### src/rtl/nibble_packer_432.sv
// Collects 4-bit despreader symbols into 32-bit words, first nibble in bits [3:0].
// Full or flushed partial words sit in a one-word valid/ready output buffer.
module nibble_packer_432 #(
    parameter logic [3:0] PAD_NIBBLE = 4'h0
) (
    input  logic        inClk,
    input  logic        inReset,
    input  logic [3:0]  inNibble,
    input  logic        inNibbleValid,
    output logic        outNibbleReady,
    input  logic        inFlush,
    output logic [31:0] outWord,
    output logic        outWordValid,
    input  logic        inWordReady,
    output logic [3:0]  outNibbleCount,
    output logic [2:0]  outIndex
);

    localparam logic [31:0] PAD_WORD = {8{PAD_NIBBLE}};

    logic [31:0] acc_q, acc_d;
    logic [2:0]  idx_q, idx_d;
    logic [31:0] word_q, word_d;
    logic [3:0]  cnt_q, cnt_d;
    logic        wvalid_q, wvalid_d;
    logic        fpend_q, fpend_d;

    logic        space;
    logic        accept;
    logic        flush_req;
    logic [3:0]  n_fill;
    logic [31:0] acc_new;
    logic [31:0] padded;

    // A buffer that drains this cycle counts as free, so the 8th nibble never bubbles.
    assign space          = !wvalid_q || inWordReady;
    assign outNibbleReady = !inReset && !fpend_q && ((idx_q != 3'd7) || space);
    assign accept         = inNibbleValid && outNibbleReady;
    assign flush_req      = inFlush || fpend_q;
    assign n_fill         = {1'b0, idx_q} + {3'b000, accept};

    assign outWord        = word_q;
    assign outWordValid   = wvalid_q;
    assign outNibbleCount = cnt_q;
    assign outIndex       = idx_q;

    always_comb begin
        acc_new = acc_q;
        if (accept) acc_new[{idx_q, 2'b00} +: 4] = inNibble;
        padded = PAD_WORD;
        for (int k = 0; k < 8; k++) begin
            if (4'(k) < n_fill) padded[k*4 +: 4] = acc_new[k*4 +: 4];
        end
    end

    always_comb begin
        acc_d    = acc_new;
        idx_d    = idx_q + {2'b00, accept};
        word_d   = word_q;
        cnt_d    = cnt_q;
        wvalid_d = wvalid_q && !inWordReady;
        fpend_d  = fpend_q;
        if (n_fill == 4'd8) begin
            // Word complete; any same-cycle flush is absorbed here.
            word_d   = acc_new;
            cnt_d    = 4'd8;
            wvalid_d = 1'b1;
            idx_d    = 3'd0;
            acc_d    = PAD_WORD;
            fpend_d  = 1'b0;
        end else if (flush_req) begin
            if (n_fill == 4'd0) begin
                fpend_d = 1'b0;
            end else if (space) begin
                word_d   = padded;
                cnt_d    = n_fill;
                wvalid_d = 1'b1;
                idx_d    = 3'd0;
                acc_d    = PAD_WORD;
                fpend_d  = 1'b0;
            end else begin
                fpend_d = 1'b1;
            end
        end
    end

    always_ff @(posedge inClk) begin
        if (inReset) begin
            acc_q    <= PAD_WORD;
            idx_q    <= 3'd0;
            word_q   <= 32'h0;
            cnt_q    <= 4'd0;
            wvalid_q <= 1'b0;
            fpend_q  <= 1'b0;
        end else begin
            acc_q    <= acc_d;
            idx_q    <= idx_d;
            word_q   <= word_d;
            cnt_q    <= cnt_d;
            wvalid_q <= wvalid_d;
            fpend_q  <= fpend_d;
        end
    end

endmodule
### config.mk
export PLATFORM = ihp-sg13g2
export DESIGN_NAME = nibble_packer_432
export DESIGN_NICKNAME = d
export VERILOG_FILES = /design/src/rtl/nibble_packer_432.sv
export SDC_FILE = /design/constraint.sdc
export NUM_CORES = 1
export LEC_CHECK = 0
export BUFFER_PORTS_ARGS = -buffer_cell sg13g2_buf_4
export CORE_ASPECT_RATIO = 0.75
export CORE_MARGIN = 20
export CORE_UTILIZATION = 25
export CTS_CLUSTER_DIAMETER = 200
export DETAILED_ROUTE_END_ITERATION = 8
export HOLD_SLACK_MARGIN = 0.03
export PLACE_DENSITY_LB_ADDON = 0.3
export SLEW_MARGIN = 20
export SYNTH_ARGS = -nofsm -noshare
export SYNTH_HDL_FRONTEND = slang
export SYNTH_SLANG_ARGS = --single-unit
### constraint.sdc
create_clock -name inClk -period 2.82 [get_ports inClk]
set_input_delay 0.564 -clock inClk [delete_from_list [all_inputs] [get_ports inClk]]
set_output_delay 0.564 -clock inClk [all_outputs]
set_load 0.005 [all_outputs]
**Word-level counts from Yosys, hierarchy flattened**

Cells that the tools add are included.

- Mux-type cells: 30
- Eq/ne operators: 3
- Shift operators: 2
- Reductions and logical operators: 17
- Bitwise logic cells: 1
- Add/sub/neg operators: 3
- $lt $le $gt $ge: 8

Operators by type and width:

| kind | number |
|---|---|
| $mux 32 | 8 |
| $mux 4 | 12 |
| $bwmux 32 | 1 |
| $shift 4x7->32 const A | 1 |
| $shiftx 4x7->32 | 1 |
| $lt 3x4->1 const A | 4 |
| $mux 3 | 3 |
| $lt 1x4->1 const A | 2 |
| $lt 2x4->1 const A | 2 |
| $neg 5->7 | 1 |
| $mux 1 | 6 |
| $reduce_and 3->1 | 2 |
| $add 3x1->4 | 1 |
| $eq 4x4->1 const B | 1 |
| $logic_and 1x1->1 | 4 |
| $logic_not 1->1 | 4 |
| $logic_not 4->1 | 1 |
| $reduce_bool 2->1 | 2 |
| $add 3x1->3 | 1 |
| $logic_or 1x1->1 | 3 |
| $ne 3x3->1 const B | 1 |
| $ne 2x2->1 const B | 1 |
| $reduce_or 2->1 | 1 |
| $not 1->1 | 1 |

- Logic and storage cells: 71
- Register bits: 73

**Logic depth before layout (Yosys ltp)**

Gate-level depths: netlist of the first run.

- Depth after elaboration: 12
- Gate-level depth with buffers: 9
- Gate-level depth less buffers: 5

**Worst setup path after synthesis of the first run**

No wires, ideal clock.

- Path type: input port to flip-flop
- Start point: in inReset
- End point: reg word_q[12] (netlist: outWord[12])
- Path buffers: 2
- Stages: 7
- Setup time: 0.119 ns
- Data required time: 2.701 ns
- Setup slack: 1.328 ns
- Arrival: 1.373 ns
- Cell sequence: buf_4 nor2b_2 buf_2 nand3_1 mux2_1 and2_1 a21o_1

- Word-level cells in the longest chain between the ends: 11

RTL lines:

| what | RTL line | RTL |
|---|---|---|
| start: declaration | 7 | `input logic inReset,` |
| $logic_not 1->1 | 37 | `assign outNibbleReady = !inReset && !fpend_q && ((idx_q != 3'd7) \|\| space);` |
| $logic_and 1x1->1 (2 in series) | 37 |  |
| $logic_and 1x1->1 | 38 | `assign accept = inNibbleValid && outNibbleReady;` |
| $add 3x1->4 | 40 | `assign n_fill = {1'b0, idx_q} + {3'b000, accept};` |
| $lt 2x4->1 | 52 | `if (4'(k) < n_fill) padded[k*4 +: 4] = acc_new[k*4 +: 4];` |
| $mux 4 | 52 |  |
| $mux 32 | 74 | `end else if (space) begin` |
| $mux 32 | 72 | `if (n_fill == 4'd0) begin` |
| $mux 32 | 71 | `end else if (flush_req) begin` |
| $mux 32 | 63 | `if (n_fill == 4'd8) begin` |
| end signal: assignment | 98 | `word_q <= word_d;` |
| end: declaration | 23 | `logic [31:0] word_q, word_d;` |

Parallel ways exist; a longest one is shown, timed or not. The select of a mux whose other input is x is not followed.
A chain may end at the register's enable or synchronous reset.

**Final worst setup path of the first run**

- Start point: reg fpend_q
- End point: reg acc_q[5]

- Word-level cells in the longest chain between the ends: 8

RTL lines:

| what | RTL line | RTL |
|---|---|---|
| start: declaration | 26 | `logic fpend_q, fpend_d;` |
| start signal: assignment | 101 | `fpend_q <= fpend_d;` |
| $logic_not 1->1 | 37 |  |
| $logic_and 1x1->1 (2 in series) | 37 |  |
| $logic_and 1x1->1 | 38 |  |
| $add 3x1->4 / $mux 32 (equally long branches) | 40, 49 |  |
| $logic_not 4->1 / $mux 32 (equally long branches) | 72, 74 |  |
| $mux 32 | 72 |  |
| $mux 32 | 71 |  |
| end signal: assignment | 89 | `acc_q <= PAD_WORD;` |
| end signal: assignment | 96 | `acc_q <= acc_d;` |
| end: declaration | 21 | `logic [31:0] acc_q, acc_d;` |

Parallel ways exist; a longest one is shown, timed or not.

==> summary.txt, run 1 <==
Run status
  – Outcome: finished, violations left
  – Violated checks: fanout limit

Clock network
  – CTS tree: built
  – CTS Sinks: 69
  – Post-CTS resize count: 0
  – Clk Latency, worst-skew pair: 0.31 ns
  – Num CTS Buffers: 17
  – Hold Buf Count CTS: 0
  – CTS H-tree lvls: 4
  – CTS root buf: buf_8
  – Worst-path clk slew: 0.03 ns
  – Maximum clock insertion buffer count: 2
  – Post-CTS Setup Inserts: 0

Floorplan
  – Starting Density: 26.0%
  – Die Y-Extent: 177 um
  – Die footprint: 39,400 sq um
  – Placeable Area: 24,100 sq um
  – IO Count: 50
  – Die W: 223 um
  – TAP cells: 0
  – Rows: 35

Synth
  – Seq/Total Area, Yosys: 54.1%
  – Synth Register Bits: 69
  – Area fraction of the dominant cell type after synthesis: 54.1%
  – Synth area leaders: dfrbpq_1 54%, mux2_1 7.0%, and2_1 6.2%
  – Synthesized area: 6250 sq um
  – Biggest area consumer among synthesized cells: dfrbpq_1
  – Avg Synthesized Cell Area: 18.6 sq um
  – Synth unique cells: 29
  – Ys Warns: 1
  – Syn Inst Count: 336

STA
  – Final period util: 63.7%
  – Worst-Margin Slew: 0.578 ns
  – Fin. Hold Viols: 0
  – Final Skew: 0.0162 ns
  – Max_slew headroom: 76.9%
  – Count of final max-slew check failures: 0
  – Max-fanout violation count: 1
  – Endpoints failing setup: 0
  – Max Fclk: 557 MHz
  – Minimum clock period: 1.80 ns
  – Worst hold slack: 0.294 ns
  – Setup TNS: 0 ns
  – RSZ-0062 raised after global routing: false

Layout
  – Area Overhead vs Synth: 28.9%
  – Most frequent cells in the layout: 69 x dfrbpq_1, 69 x tiehi, 49 x buf_4
  – Storage element area: 3380 sq um
  – Multi-input logic area: 2420 sq um
  – Nets: 483
  – Fill cells: 1,586
  – Share of post-route cells with drive strength above 1: 14.5%
  – Final Instance Area: 8050 sq um
  – Ant. Diodes: 0

Critical path
  – CP Data Required Time: 3.00 ns
  – Worst EP arrival: 1.97 ns
  – CP Class: flop to flop
  – Critical path launch point type: flop
  – Critical Path Sink Type: flop
  – Crit-path max FO: 8
  – R2R cell count: 9

Route
  – Via count: 2,568
  – Initial DRC Count: 60
  – Post-route DRC: 0
  – DRT Pass-1 Iters: 4
  – Routed length per instance: 25.6 um
  – Overall routed net length: 12,300 um
  – Vias per cell: 5.32
  – Post-route ant nets: 0

Placement
  – HPWL after detailed placement: 9690 um
  – GP Congestion: 0.484
  – Port Buffers: 49
  – Post-DP Area: 7240 sq um

Pwr
  – Pwr Density: 330 nW/um^2
  – Peak supply drop: 4.65 mV
  – Leakage: 1040 nW

Global route
  – First-pass GRT wire length: 19,000 um
  – GRT overflow: 0
  – Initial antenna violation count: 0
  – Vias in the first global route: 2,848
  – Largest net degree at the start of global routing: 17
  – Overall Global Routing Usage: 4.42%

Worst hold path
  – WHS Path Cells: 2
  – Worst hold path class: flop to flop

Job
  – Max_cap viols: 0
-- per-stage QoR --
step           utilization (%)  setup WS [ns]  power (mW)  std cells
4_1_cts                   33.5          0.991        2.68        483
2_1_floorplan                -           1.33        1.42        404
5_1_grt                   33.5          0.789        2.74        483
6_report                  33.5           1.02        2.66        483
3_3_place_gp              30.1          0.790        1.44        455
3_5_place_dp              30.1          0.748        1.44        455
-- critical path: stages (launching register included) --
cell,delay [ns]
dfrbpq_1,0.20
buf_1,0.14
nor2b_2,0.10
buf_1,0.15
nand4_1,0.14
a22oi_1,0.34
nor2_2,0.17
buf_1,0.17
buf_1,0.16
and2_1,0.10
-- cells by family after synthesis --
family | count (synthesis) | synth area share (%)
muxes | 24 | 6.97
other | 1 | 0.116
and+or+nand+nor | 153 | 22.4
AOI/OAI and AO/OA | 58 | 9.32
DFF | 69 | 54.1
buffers and inverters | 31 | 7.06
-- sequential cells by signal, summed over array words and instances, names as in the netlist --
signal,cells
outWord,32
acc_q,28
outNibbleCount,4
outIndex,3
fpend_q,1
outWordValid,1
-- synth_stat cells (all sizes together) --
| cell | n |
|---|---|
| a21o | 9 |
| a21oi | 22 |
| a22oi | 13 |
| and2 | 43 |
| and3 | 4 |
| and4 | 2 |
| buf | 27 |
| dfrbpq | 69 |
| inv | 4 |
| mux2 | 24 |
| nand2 | 18 |
| nand2b | 6 |
| nand3 | 17 |
| nand3b | 9 |
| nand4 | 3 |
| nor2 | 21 |
| nor2b | 15 |
| nor3 | 9 |
| nor4 | 1 |
| o21ai | 14 |
| or2 | 4 |
| or3 | 1 |
| tiehi | 1 |
-- metal layers --
metal	vias up	wire (um)	global-route usage, %	share of wire [%]
Metal2	1130	5880	9.26	48
Metal5	-	0	0	0
Metal3	16	6410	8.45	52
Metal4	0	47	0	0.38
Metal1	1422	-	-	-
-- final cells by class --
| type | instances | area share (%) |
|---|---|---|
| Inverter | 4 | 0.270 |
| Clock buffer | 17 | 9.31 |
| Sequential cell | 69 | 42.0 |
| Multi-Input combinational cell | 235 | 30.0 |
| Tie cell | 69 | 6.22 |
| Timing Repair Buffer | 78 | 11.4 |
| Clock inverter | 11 | 0.744 |
-- final timing paths --
| path | slack (ns) | end | from |
|---|---|---|---|
| max reg2reg | 1.02 | acc_q[5] | fpend_q |
| min reg2reg | 0.29 | outWord[9] | outWord[9] |
| min | 0.29 | outWord[9] | outWord[9] |
| max | 1.02 | acc_q[5] | fpend_q |
-- power by group --
group,internal [mW],switching (mW)
clock,0.860,0.363
sequential,1.34,0.00281
combinational,0.0352,0.0584
total,2.23,0.424
Note: power is estimated with default switching activity, not from simulation.
==> run 2, diff against run 1 <==
==> constraint.sdc (replaced) <==
create_clock -name inClk -period 1.6 [get_ports inClk]
set_input_delay 0.32 -clock inClk [delete_from_list [all_inputs] [get_ports inClk]]
set_output_delay 0.32 -clock inClk [all_outputs]
set_load 0.005 [all_outputs]
==> run 2 against run 1 <==
Compared with the run above: the flow still finishes with violations (fanout limit); utilization up 0.44 points; register-to-register slack worse by 0.84 ns; hold slack worse by 0.10 ns; clock power up 75%; clock skew is 0.011 ns lower; largest power group unchanged; via count increased by 3.8%; routed wire length up 3.2%.
==> summary.txt, run 2 (synthesis results as in run 1) <==
Clock network
  – Post-CTS resize count: 0
  – CTS root buf: buf_8
  – CTS H-tree lvls: 4
  – Maximum clock insertion buffer count: 2
  – Worst-path clk slew: 0.03 ns
  – Num CTS Buffers: 17
  – Clk Latency, worst-skew pair: 0.29 ns
  – CTS tree: built
  – CTS Sinks: 69
  – Hold Buf Count CTS: 0

Global route
  – Largest net degree at the start of global routing: 17
  – Vias in the first global route: 2,919
  – GRT overflow: 0
  – Overall Global Routing Usage: 4.52%
  – First-pass GRT wire length: 19,500 um
  – Initial antenna violation count: 0

Critical path
  – CP Cell Sequence: buf_1, buf_1, buf_1, nand3_1, mux2_1, and2_1
  – Largest stage delay, worst path: 0.27 ns
  – CP Class: flop to flop
  – Critical Path Sink Type: flop
  – CP Data Required Time: 1.78 ns
  – Crit path buf inv count: 3
  – Crit-path slowest cell: nand3_1
  – CP top delay family: buffers and inverters
  – Worst EP arrival: 1.59 ns
  – Crit-path max FO: 7
  – Critical path launch point type: flop
  – Cell with the most instances on the worst path: buf_1

STA
  – Final WS setup: 0.186 ns
  – Max-fanout violation count: 1
  – Final Skew: 0.00538 ns
  – Fin. Hold Viols: 0
  – Endpoints failing setup: 0
  – RSZ-0062 raised after global routing: false
  – Worst-Margin Slew: 0.290 ns
  – Final period util: 88.4%
  – Max_slew headroom: 88.4%
  – Minimum clock period: 1.41 ns
  – Count of final max-slew check failures: 0
  – Max Fclk: 707 MHz

Placement
  – Pre-CTS WS: -0.109 ns
  – GP Congestion: 0.486
  – DP Cell Count: 464
  – HPWL after detailed placement: 9910 um
  – Port Buffers: 49
  – Post-DP Area: 7320 sq um

Route
  – Routed length per instance: 25.8 um
  – Overall routed net length: 12,700 um
  – Post-route ant nets: 0
  – Post-route DRC: 0
  – Initial DRC Count: 64
  – Metal2 Wirelength: 6050 um
  – Routed wl Metal4: 153 um
  – DRT Pass-1 Iters: 4
  – Metal3 wire len: 6530 um
  – Vias per cell: 5.41
  – Via count: 2,666

Layout
  – Share of post-route cells with drive strength above 1: 15.0%
  – Most frequent cells in the layout: 69 x dfrbpq_1, 69 x tiehi, 51 x buf_4
  – Area Overhead vs Synth: 30.6%
  – Fill cells: 1,564
  – Non-Filler Instances: 493
  – Max FFs per register: 32
  – Final Instance Area: 8160 sq um
  – Storage element area: 3380 sq um
  – Ant. Diodes: 0
  – Nets: 493
  – Multi-input logic area: 2420 sq um

Floorplan
  – Die footprint: 39,400 sq um
  – Rows: 35
  – Placeable Area: 24,100 sq um
  – IO Count: 50
  – Die W: 223 um
  – Die Y-Extent: 177 um
  – TAP cells: 0
  – Starting Density: 26.0%

Run status
  – Outcome: finished, violations left
  – Violated checks: fanout limit

Pwr
  – Peak supply drop: 8.76 mV
  – Leakage: 1040 nW
  – Power Total: 4.68 mW
  – Pwr Density: 574 nW/um^2

Worst hold path
  – Worst hold path class: input port to flop

Job
  – Max_cap viols: 0
## run 2: through the flow
step	util [%]	hold slack [ns]	setup TNS, ns
3_3_place_gp	30.4	0.284	-0.664
6_report	33.9	0.192	0
2_1_floorplan	-	0.274	0
5_1_grt	33.9	0.172	0
3_5_place_dp	30.4	0.285	-1.57
4_1_cts	33.8	0.173	0
## run 2: area by class of cell
type,instances,share of cell area [%]
Sequential cell,69,41.4
Multi-Input combinational cell,235,29.6
Timing Repair Buffer,88,12.6
Clock buffer,17,9.19
Tie cell,69,6.14
Clock inverter,11,0.734
Inverter,4,0.267
## run 2: final timing paths
path | depth (start not counted) | slack, ns | end | start
worst max-delay path | 6 | 0.19 | acc_q[17] | outIndex[2]
worst min-delay path | 2 | 0.19 | outWordValid | inReset
worst max register to register | 6 | 0.19 | acc_q[17] | outIndex[2]
worst min register to register | 2 | 0.29 | outWord[20] | outWord[20]
## run 2: timing repair
| item | CTS | global route |
|---|---|---|
| hold endpoints to repair | 0 | 0 |
| setup endpoints to repair | 0 | 7 |
| setup buffers | 0 | 1 |
## run 2: power by group
group / switching [mW] / internal [mW] / total (mW)
clock network: 0.629 / 1.51 / 2.14
logic: 0.106 / 0.0694 / 0.176
registers: 0.00522 / 2.35 / 2.36
## run 2: metal layers
metal | part of all wire (%) | global-route usage [%] | vias to the layer above
Metal5 | 0.086 | 0 | -
Metal4 | 1.2 | 0 | 2
Metal3 | 51 | 8.57 | 30
Metal2 | 47 | 9.59 | 1195
Metal1 | - | - | 1439
